## src/rtl/command.sv

```systemverilog
// command: framed byte-stream parser issuing checksummed 16-bit register writes,
// with an inter-byte timeout and a saturating frame-error counter.
module command #(
  parameter logic [7:0] SYNC    = 8'hA5,
  parameter int         TIMEOUT = 120000
) (
  input  logic        clk,
  input  logic        rst,
  input  logic        rx_stb,
  input  logic [7:0]  rx_dat,
  output logic        rx_rdy,
  output logic        wr_stb,
  input  logic        wr_rdy,
  output logic [7:0]  wr_adr,
  output logic [15:0] wr_dat,
  output logic        err,
  output logic [7:0]  errors
);
  localparam int W = $clog2(TIMEOUT + 1);
  typedef enum logic [2:0] {HUNT, ADR, DHI, DLO, CHK, WRITE} state_t;
  state_t       state;
  logic [W-1:0] cnt;
  logic         acc, tmo, fail;
  logic [7:0]   sum;
  always_comb begin
    rx_rdy = state != WRITE;
    acc    = rx_stb && rx_rdy;
    sum    = wr_adr + wr_dat[15:8] + wr_dat[7:0] + rx_dat;
    tmo    = !acc && cnt == W'(TIMEOUT);
    // a frame dies on a bad checksum or on silence; an arriving byte always beats the timeout
    fail   = state inside {ADR, DHI, DLO, CHK} && (acc ? state == CHK && sum != 8'd0 : tmo);
  end
  always_ff @(posedge clk or negedge rst) begin
    if (!rst) begin
      state  <= HUNT;
      cnt    <= '0;
      wr_stb <= 1'b0;
      wr_adr <= 8'd0;
      wr_dat <= 16'd0;
      err    <= 1'b0;
      errors <= 8'd0;
    end else begin
      err <= fail;
      if (fail) errors <= errors + {7'd0, errors != 8'hFF};
      cnt <= (acc || fail || state == HUNT || state == WRITE) ? '0 : cnt + 1'b1;
      if (fail) state <= HUNT;
      else case (state)
        HUNT:  if (acc && rx_dat == SYNC) state <= ADR;
        ADR:   if (acc) begin wr_adr <= rx_dat; state <= DHI; end
        DHI:   if (acc) begin wr_dat[15:8] <= rx_dat; state <= DLO; end
        DLO:   if (acc) begin wr_dat[7:0] <= rx_dat; state <= CHK; end
        CHK:   if (acc) begin wr_stb <= 1'b1; state <= WRITE; end
        WRITE: if (wr_rdy) begin wr_stb <= 1'b0; state <= HUNT; end
        default: state <= HUNT;
      endcase
    end
  end
endmodule

```

## config.mk

```make
export PLATFORM = asap7
export DESIGN_NAME = command
export DESIGN_NICKNAME = d
export VERILOG_FILES = /design/src/rtl/command.sv
export SDC_FILE = /design/constraint.sdc
export NUM_CORES = 1
export LEC_CHECK = 0
export ABC_AREA = 1
export BUFFER_PORTS_ARGS = -buffer_cell BUFx4_ASAP7_75t_R
export CORE_UTILIZATION = 55
export CORNER = TC
export CTS_CLUSTER_DIAMETER = 10
export DETAILED_ROUTE_END_ITERATION = 8
export GPL_TIMING_DRIVEN = 0
export PLACE_DENSITY = 0.8
export SETUP_SLACK_MARGIN = 40.0
export SYNTH_ARGS = -nofsm -noshare
export SYNTH_HDL_FRONTEND = slang
export SYNTH_SLANG_ARGS = --single-unit
```

## constraint.sdc

```tcl
# times in ps, capacitances in fF
create_clock -name clk -period 740 [get_ports clk]
set_input_delay 37 -clock clk [delete_from_list [all_inputs] [get_ports clk]]
set_output_delay 37 -clock clk [all_outputs]
set_load 1 [all_outputs]
```

==> metrics.md, run 1 <==
| Metric | Value |
|---|---|
| Status | completed |
| Fin area | 73.1 um2 |
| Syn Inst Count | 429 |
| RSZ-0062 raised after global routing | no |
| Area share of the largest cell type after synthesis | 0.324 |
| Site Rows | 39 |
| Nets@finish | 559 |
| Final Wtd Congestion | 0.540 |
| Reg2reg setup slack | 107 ps |
| Crit path max-delay family | adder cells |
| Final setup violation count | 0 |
| Critical path class | reg -> reg |
| Vias in the first global route | 3762 |
| I/O pin total | 47 |
| Die area | 162 um2 |
| Reg-to-reg endpoint | wr_dat[6]$_DFFE_PN0P_ |
| Final slew viol count | 0 |
| Synth top area cells | DFFASRHQNx1 (32%), NOR3x1 (8.4%), AOI21x1 (6.1%) |
| Synth Cell Area | 63.2 um2 |
| Hold Fails Final Rpt | 0 |
| Startpoint types | flop |
| Count leader, synth | INVx1 |
| Synth Register Bits | 54 |
| Number of I/O port buffers | 44 |
| Cts bufs inserted | 5 |
| Synth cell count leaders | INVx1 (76), DFFASRHQNx1 (54), AOI21x1 (33), NOR3x1 (33), NOR2x1 (28) |
| Die width | 12.7 um |
| Launch point of the worst reg-to-reg path | wr_adr[2]$_DFFE_PN0P_ |
| Core Area | 113 um2 |
| Synth cell types | 42 |
| Final WL | 1000 um |
| Tightest Pin Transition | 174 ps |
| PostCTS Resize Cnt | 0 |
| Fin crit period | 633 ps |
| Mapped Avg Cell Area | 0.147 um2 |
| Via/cell ratio | 6.11 |
| First-pass GRT wire length | 1720 um |
| Total track usage | 0.0797 |
| Endpoint class of the critical path | flop |
| Hold EP | wr_adr[7]$_DFFE_PN0P_ |
| Simple-Gate Fraction of Synth Area | 0.337 |
| Synth Flop Type | DFFASRHQNx1 |
| Clock Root Buffer | BUFx4 |
| Post-synthesis sequential area ratio | 0.324 |
| Area post-placement | 72.3 um2 |
| Buffers & Inverters on Critical Path | 4 |
| Layout cell share with drive strength beyond 1 | 0.293 |
| R2r worst-path depth | 16 |
| Post-detail-place hpwl | 824 um |
| Largest net degree at the start of global routing | 55 |
| Worst Skew | 5.46 ps |
| Synthesis-to-finish area growth | 15.6% |
| Area leader, netlist | DFFASRHQNx1 |
| Max FO, Critical Path | 10 |
| Xor-xnor portion of the synthesized cell area | 0.0856 |
| Hold Path Depth | 3 |
| Antenna cells | 0 |
| Vias post-DR | 3744 |
| Max-slew headroom | 0.457 |
| Worst-path cell chain | INVx1 -> FAx1 -> INVx1 -> FAx1 -> XNOR2x1 -> OAI21x1 -> NAND2x2 -> OAI21x1 -> XOR2x1 -> NAND3x1 -> AOI21x1 -> OAI21x1 -> BUFx6f -> BUFx6f -> NOR3x1 -> NOR2x2 |
| Hold Path Class | in -> reg |
| CTS H-Tree Depth | 2 |
| TritonCTS clock tree | done |
| Final WS setup | 107 ps |
| Yosys warnings | 1 |
| CP peak stage delay | 138 ps |
| Fmax achieved | 1580 MHz |
| Max capacitance violation total | 0 |
| Total gr overflow | 0 |
| Clock tree buffer depth | 2 |
| Adder-Cell Fraction of Synth Area | 0.0441 |
| CP required | 782 ps |
| Reg clk slew, reported paths | 29 ps |
| Clock Latency Late Sink | 60 ps |
| Hold path start | rx_dat[7] |
| Ys async rst share | 1.00 |
| TNS Setup | 0 ps |
| Most frequent CP cell | OAI21x1 |
| Post-route ant nets | 0 |
| Initial core utilization | 0.561 |
| Die height | 12.7 um |
| 1st-iter DRT viols | 76 |
| Pre-CTS WS | 114 ps |
| Complex-gate fraction of the synthesized area | 0.114 |
| WL/cell | 1.64 um |
| Slowest CP cell | FAx1 |
| Remaining DRCs | 0 |
| Critical Path AT | 675 ps |
| First-pass DRT Iterations | 3 |
| Period utilization | 0.855 |
| Clock sinks | 54 |
| Largest family of logic cells by synthesized area | simple AND/OR/NAND/NOR gates |
[cells in the final DEF, fill, tap and decap left out, types with 8 or more instances in the layout]
cell	instances
OAI21x1	15
FAx1	13
NAND2x1	21
DFFASRHQNx1	54
AND2x2	8
TIEHIx1	54
INVx1	76
AND3x1	8
NOR2x2	24
AOI21x1	33
XOR2x2	20
NOR2x1	28
AO21x1	11
BUFx4	49
NOR3x2	10
NOR3x1	33
[registers in the layout, summed over array words and instances (netlist names)]
signal and cells:
err 1, wr_stb 1, state 3, cnt 17, wr_adr 8, errors 8
wr_dat 16
[worst max path at each step]
stage | startpoint | endpoint | slack, ps | cells past startpoint
4_1_cts | wr_adr[2]$_DFFE_PN0P_ | wr_dat[6]$_DFFE_PN0P_ | 115 | 17
2_1_floorplan | wr_adr[2]$_DFFE_PN0P_ | cnt[10]$_DFF_PN0_ | 155 | 15
3_3_place_gp | wr_adr[2]$_DFFE_PN0P_ | cnt[6]$_DFF_PN0_ | 118 | 15
3_5_place_dp | wr_adr[2]$_DFFE_PN0P_ | cnt[6]$_DFF_PN0_ | 114 | 15
6_report | wr_adr[2]$_DFFE_PN0P_ | wr_dat[6]$_DFFE_PN0P_ | 107 | 16
5_1_grt | wr_adr[2]$_DFFE_PN0P_ | cnt[5]$_DFF_PN0_ | 83 | 15
[worst min-delay path, cell delays in order]
cell and delay (ps):
BUFx6f 16, NOR3x1 16, NOR2x2 12
[per-stage QoR]
| stage | hold slack [ps] | utilization | std cells |
|---|---|---|---|
| after detailed placement | 56.0 | 0.642 | 604 |
| after global routing | 2.15 | 0.649 | 613 |
| after floorplan | 15.8 | - | 482 |
| after global placement | 55.4 | 0.642 | 604 |
| after CTS | 3.08 | 0.649 | 613 |
| final | 4.29 | 0.649 | 613 |
[kinds of logic after synthesis]
family / Yosys count
fa+ha+maj: 14
buf+inv: 100
other cells: 1
simple gates: 163
xor+xnor: 33
compound gates: 64
flops: 54
[repair_timing]
action                                 4_1_cts  5_1_grt
hold buffers                                 1        0
endpoints found under the hold margin        1        0
setup buffers                                0        0
[metal layers]
layer  vias to the layer above  global-route usage  wire (um)
M6                           0                   0          0
M7                           -                   0          0
M2                        2112               0.173        354
M3                         146               0.176        551
M1                        1447                   -          -
M5                           0              0.0222         32
M4                          39              0.0164         65
[area by class of cell]
| type | count | area, um2 |
|---|---|---|
| Tap cell | 78 | 2.27 |
| Fill cell | 590 | 39.5 |
| Buffer | 14 | 1.97 |
| Tie cell | 54 | 2.36 |
| Timing Repair Buffer | 45 | 4.56 |
| Multi-Input combinational cell | 274 | 36.7 |
| Inverter | 86 | 4.02 |
| Clock buffer | 7 | 0.656 |
| Sequential cell | 54 | 20.5 |
| Clock inverter | 1 | 0.0729 |
Power of run 1 is left out: the tool's default activity adds up to more than one toggle a clock period on the data nets, which glitch-free logic cannot reach.
==> run 2: changes to the inputs <==
- CELL_PAD_IN_SITES_DETAIL_PLACEMENT: default -> 1
- CELL_PAD_IN_SITES_GLOBAL_PLACEMENT: default -> 1
- CORE_UTILIZATION: 55 -> 49
- PLACE_DENSITY: 0.8 -> 0.85
==> run 2 against run 1 <==
Net effect: flip-flop and latch count stayed put; non-clock buffer count unchanged; first-iteration DRC count down 28%; routed wire length grew 9.1%; via count up 2.3%; fmax up 0.52%; clock skew shrank 0.27 ps; global-route usage hardly changed; critical endpoint is now wr_dat[7]$_DFFE_PN0P_.
==> metrics.md, run 2 (synthesis results as in run 1) <==
| Metric | Value |
|---|---|
| Status | completed |
| Fin area | 73.1 um2 |
| First-pass DRT Iterations | 4 |
| M2 WL | 400 um |
| Reg area | 20.5 um2 |
| I/O pin total | 47 |
| Final WL | 1100 um |
| Clock sinks | 54 |
| CP peak stage delay | 134 ps |
| Biggest regs | cnt x17, wr_dat x16 |
| Die area | 178 um2 |
| Initial core utilization | 0.506 |
| Top reg by flops | cnt |
| Hold Fails Final Rpt | 0 |
| Most frequent CP cell | OAI21x1 |
| Die height | 13.4 um |
| Worst hold margin | 3.44 ps |
| Hold Path Class | in -> reg |
| Startpoint types | flop |
| Core Area | 125 um2 |
| Final slew viol count | 0 |
| Layout cell share with drive strength beyond 1 | 0.292 |
| 1st-iter DRT viols | 55 |
| Period utilization | 0.851 |
| Crit path max-delay family | adder cells |
| Number of I/O port buffers | 44 |
| First-pass GRT wire length | 1850 um |
| TNS Setup | 0 ps |
| Post-detail-place hpwl | 898 um |
| Vias in the first global route | 3898 |
| Final WS setup | 111 ps |
| Most common cell after layout, fill and taps aside | INVx1 |
| Fillcell total | 888 |
| Fmax achieved | 1590 MHz |
| Remaining DRCs | 0 |
| Endpoint class of the critical path | flop |
| Launch point of the worst reg-to-reg path | wr_adr[2]$_DFFE_PN0P_ |
| Max reg flops | 17 |
| Final Wtd Congestion | 0.543 |
| Vias post-DR | 3830 |
| WL M3 | 604 um |
| Worst Skew | 5.19 ps |
| WL/cell | 1.78 um |
| Total track usage | 0.0797 |
| Critical Path AT | 673 ps |
| Nets@finish | 559 |
| Antenna cells | 0 |
| Post-CTS Hold Fix Bufs | 1 |
| Total gr overflow | 0 |
| Pre-CTS WS | 109 ps |
| PostCTS Resize Cnt | 0 |
| Largest net degree at the start of global routing | 55 |
| M4 wire length | 58 um |
| Post-route ant nets | 0 |
| Commonest non-fill, non-tap cells in the layout | INVx1 (76), DFFASRHQNx1 (54), TIEHIx1 (54) |
| Die width | 13.4 um |
| Tightest Pin Transition | 168 ps |
| Area post-placement | 72.4 um2 |
| Synthesis-to-finish area growth | 15.7% |
| R2r worst-path depth | 16 |
| Max capacitance violation total | 0 |
| Max FO, Critical Path | 10 |
| Buffers & Inverters on Critical Path | 4 |
| Hold Path Depth | 3 |
| CP required | 783 ps |
| Slowest CP cell | FAx1 |
| Clock Root Buffer | BUFx4 |
| Reg-to-reg endpoint | wr_dat[7]$_DFFE_PN0P_ |
| Clock Latency Late Sink | 60 ps |
| CTS H-Tree Depth | 2 |
| Critical path class | reg -> reg |
| Reg clk slew, reported paths | 29 ps |
| Multi-input gate area | 36.7 um2 |
| Reg2reg setup slack | 111 ps |
| Hold path start | rx_dat[7] |
| Final setup violation count | 0 |
| Worst-path cell chain | INVx1 -> FAx1 -> INVx1 -> FAx1 -> XNOR2x1 -> OAI21x1 -> NAND2x2 -> OAI21x1 -> XOR2x1 -> NAND3x1 -> AOI21x1 -> OAI21x1 -> BUFx6f -> BUFx6f -> NOR3x1 -> NOR2x2 |
| Via/cell ratio | 6.22 |
| Site Rows | 41 |
| RSZ-0062 raised after global routing | no |
| Fin crit period | 629 ps |
| Cts bufs inserted | 5 |
| Max-slew headroom | 0.476 |
| TritonCTS clock tree | done |
| Setup repair bufs after CTS | 0 |
| Hold EP | wr_adr[7]$_DFFE_PN0P_ |
| Clock tree buffer depth | 2 |
-- run 2: cell types whose count changed in the layout (fill, tap and decap cells not counted) --
cell   delta
BUFx2     -1
INVx4     +1
INVx3     -1
-- run 2: worst register-to-register path: stages, from the launching register on --
cell and delay, ps:
DFFASRHQNx1 59, INVx1 27, FAx1 48, INVx1 18, FAx1 134, XNOR2x1 58
OAI21x1 28, NAND2x2 21, OAI21x1 18, XOR2x1 29, NAND3x1 24, AOI21x1 28
OAI21x1 23, BUFx6f 28, BUFx6f 29, NOR3x1 25, NOR2x2 15
-- run 2: final cells by class --
class | count | share of cell area
Buffer | 14 | 0.0269
Clock buffer | 6 | 0.00797
Clock inverter | 1 | 0.00120
Inverter | 86 | 0.0550
Multi-Input combinational cell | 274 | 0.502
Sequential cell | 54 | 0.280
Tap cell | 82 | 0.0327
Tie cell | 54 | 0.0323
Timing Repair Buffer | 45 | 0.0624
-- run 2: worst max path at each step --
stage | start | end | slack [ps] | cells past startpoint
final | wr_adr[2]$_DFFE_PN0P_ | wr_dat[7]$_DFFE_PN0P_ | 111 | 16
after global routing | wr_adr[2]$_DFFE_PN0P_ | wr_dat[7]$_DFFE_PN0P_ | 84 | 17
after CTS | wr_adr[2]$_DFFE_PN0P_ | wr_dat[7]$_DFFE_PN0P_ | 107 | 16
after detailed placement | wr_adr[2]$_DFFE_PN0P_ | wr_dat[7]$_DFFE_PN0P_ | 109 | 16
after global placement | wr_adr[2]$_DFFE_PN0P_ | wr_dat[7]$_DFFE_PN0P_ | 114 | 16
after floorplan | wr_adr[2]$_DFFE_PN0P_ | cnt[10]$_DFF_PN0_ | 155 | 15
-- run 2: per-layer routing --
metal  up-vias  global-route usage  share of wire
M7           -                   0              0
M6           0                   0              0
M5           0              0.0213          0.028
M4          38              0.0166          0.053
M3         136               0.178           0.55
M2        2209               0.170           0.37
M1        1447                   -              -
-- run 2: per-stage QoR --
stage | instances | util
after CTS | 616 | 0.585
final | 616 | 0.585
after global routing | 616 | 0.585
after detailed placement | 608 | 0.580
after floorplan | 482 | -
after global placement | 608 | 0.580
Power of run 2 is left out for the same reason.
==> run 3: changes to the inputs <==
--- a/config.mk
+++ b/config.mk
@@ -8,12 +8,11 @@
 export ABC_AREA = 1
 export BUFFER_PORTS_ARGS = -buffer_cell BUFx4_ASAP7_75t_R
-export CELL_PAD_IN_SITES_DETAIL_PLACEMENT = 1
-export CELL_PAD_IN_SITES_GLOBAL_PLACEMENT = 1
-export CORE_UTILIZATION = 49
+export CORE_UTILIZATION = 55
 export CORNER = TC
 export CTS_CLUSTER_DIAMETER = 10
 export DETAILED_ROUTE_END_ITERATION = 8
 export GPL_TIMING_DRIVEN = 0
-export PLACE_DENSITY = 0.85
+export PLACE_DENSITY = 0.8
+export REMOVE_ABC_BUFFERS = 1
 export SETUP_SLACK_MARGIN = 40.0
 export SYNTH_ARGS = -nofsm -noshare
==> constraint.sdc (replaced) <==
# times in ps, capacitances in fF
create_clock -name clk -period 740 [get_ports clk]
set_input_delay 37 -clock clk [delete_from_list [all_inputs] [get_ports clk]]
set_output_delay 37 -clock clk [all_outputs]
set_load 0.5 [all_outputs]
==> run 3 against run 2 <==
Net effect: fmax fell by 7.4%; critical endpoint is now wr_adr[0]$_DFFE_PN0P_; register-to-register slack lost 50 ps; final cell count shrank 1.9%; count of clock-buffer cells in the layout is the same; non-clock buffer count down 8.
==> metrics.md, run 3 (synthesis results as in run 1) <==
| Metric | Value |
|---|---|
| Biggest regs | cnt x17, wr_dat x16 |
| Pre-CTS WS | 64.0 ps |
| Reg area | 20.5 um2 |
| Clock Root Buffer | BUFx4 |
| Most common cell after layout, fill and taps aside | INVx1 |
| Final Wtd Congestion | 0.536 |
| Core Area | 113 um2 |
| Final WL | 975 um |
| Max-slew headroom | 0.420 |
| Launch point of the worst reg-to-reg path | wr_adr[2]$_DFFE_PN0P_ |
| Final setup violation count | 0 |
| Critical path class | reg -> reg |
| Critical Path AT | 721 ps |
| Post-CTS Hold Fix Bufs | 1 |
| Top reg by flops | cnt |
| Number of I/O port buffers | 46 |
| RSZ-0062 raised after global routing | no |
| Status | completed |
| First-pass DRT Iterations | 2 |
| CP required | 781 ps |
| Nets@finish | 551 |
| TNS Setup | 0 ps |
| Area post-placement | 71.3 um2 |
| Via/cell ratio | 6.18 |
| Vias post-DR | 3733 |
| Total gr overflow | 0 |
| Clock tree buffer depth | 2 |
| Commonest non-fill, non-tap cells in the layout | INVx1 (76), DFFASRHQNx1 (54), TIEHIx1 (54) |
| Site Rows | 39 |
| Fillcell total | 562 |
| Clock Latency Late Sink | 59 ps |
| CTS H-Tree Depth | 2 |
| Layout cell share with drive strength beyond 1 | 0.283 |
| Fin crit period | 680 ps |
| Cts bufs inserted | 5 |
| Total track usage | 0.0777 |
| Endpoint class of the critical path | flop |
| Final WS setup | 60.4 ps |
| Max capacitance violation total | 0 |
| Synthesis-to-finish area growth | 14.1% |
| Die width | 12.7 um |
| Post-detail-place hpwl | 793 um |
| TritonCTS clock tree | done |
| Clock sinks | 54 |
| Max FO, Critical Path | 8 |
| Antenna cells | 0 |
| Setup repair bufs after CTS | 0 |
| Hold Fails Final Rpt | 0 |
| Final slew viol count | 0 |
| Remaining DRCs | 0 |
| Hold path start | wr_rdy |
| PostCTS Resize Cnt | 0 |
| WL/cell | 1.61 um |
| Die area | 162 um2 |
| Fin area | 72.1 um2 |
| Max reg flops | 17 |
| Startpoint types | flop |
| Tightest Pin Transition | 186 ps |
| Period utilization | 0.918 |
| Post-route ant nets | 0 |
| First-pass GRT wire length | 1670 um |
| Worst setup path startpoint | wr_adr[2]$_DFFE_PN0P_ |
| Vias in the first global route | 3718 |
| Multi-input gate area | 36.7 um2 |
| I/O pin total | 47 |
| Worst hold margin | 10.5 ps |
| Worst Skew | 4.22 ps |
| Die height | 12.7 um |
| 1st-iter DRT viols | 89 |
| Fmax achieved | 1470 MHz |
| Hold Path Class | in -> reg |
| Largest net degree at the start of global routing | 55 |
| Reg clk slew, reported paths | 29 ps |
| Initial core utilization | 0.561 |
[run 3: final cells by class]
type,count,area share
sequential,54,0.284
tie,54,0.0327
multi-input combinational,274,0.509
clock inverter,1,0.00101
tap,78,0.0315
timing repair buffer,51,0.0766
clock buffer,6,0.00950
inverter,86,0.0558
[run 3: worst max-delay path: stages (launching register included)]
cell and delay, ps:
DFFASRHQNx1 60, INVx1 26, FAx1 50, INVx1 19
FAx1 136, XNOR2x1 58, OAI21x1 28, NAND2x2 21
OAI21x1 18, XOR2x1 29, NAND3x1 24, AOI21x1 28
OAI21x1 57, BUFx6f 40, BUFx6f 27, NOR3x1 19
NOR2x2 14
[run 3: worst paths after layout]
check	end	slack (ps)	cells past startpoint
setup reg to reg	wr_adr[0]$_DFFE_PN0P_	60	16
hold reg to reg	errors[7]$_DFFE_PN0P_	55	1
max in group asynchronous	cnt[16]$_DFF_PN0_	694	2
hold / removal	wr_stb$_DFFE_PN0P_	10	3
min in group asynchronous	errors[6]$_DFFE_PN0P_	13	2
setup / recovery	wr_adr[0]$_DFFE_PN0P_	60	16
[run 3: stage by stage]
stage                      util  instances
after global routing      0.641        604
after CTS                 0.641        604
after detailed placement  0.633        596
final                     0.641        604
after global placement    0.626        592
after floorplan               -        468
[run 3: routing by layer]
layer / wire, um / vias up / GRT usage
M1: - / 1427 / -
M2: 340 / 2110 / 0.164
M3: 536 / 163 / 0.175
M4: 66 / 33 / 0.0164
M5: 31 / 0 / 0.0222
M6: 0 / 0 / 0
M7: 0 / - / 0
Power of run 3 is left out for the same reason.
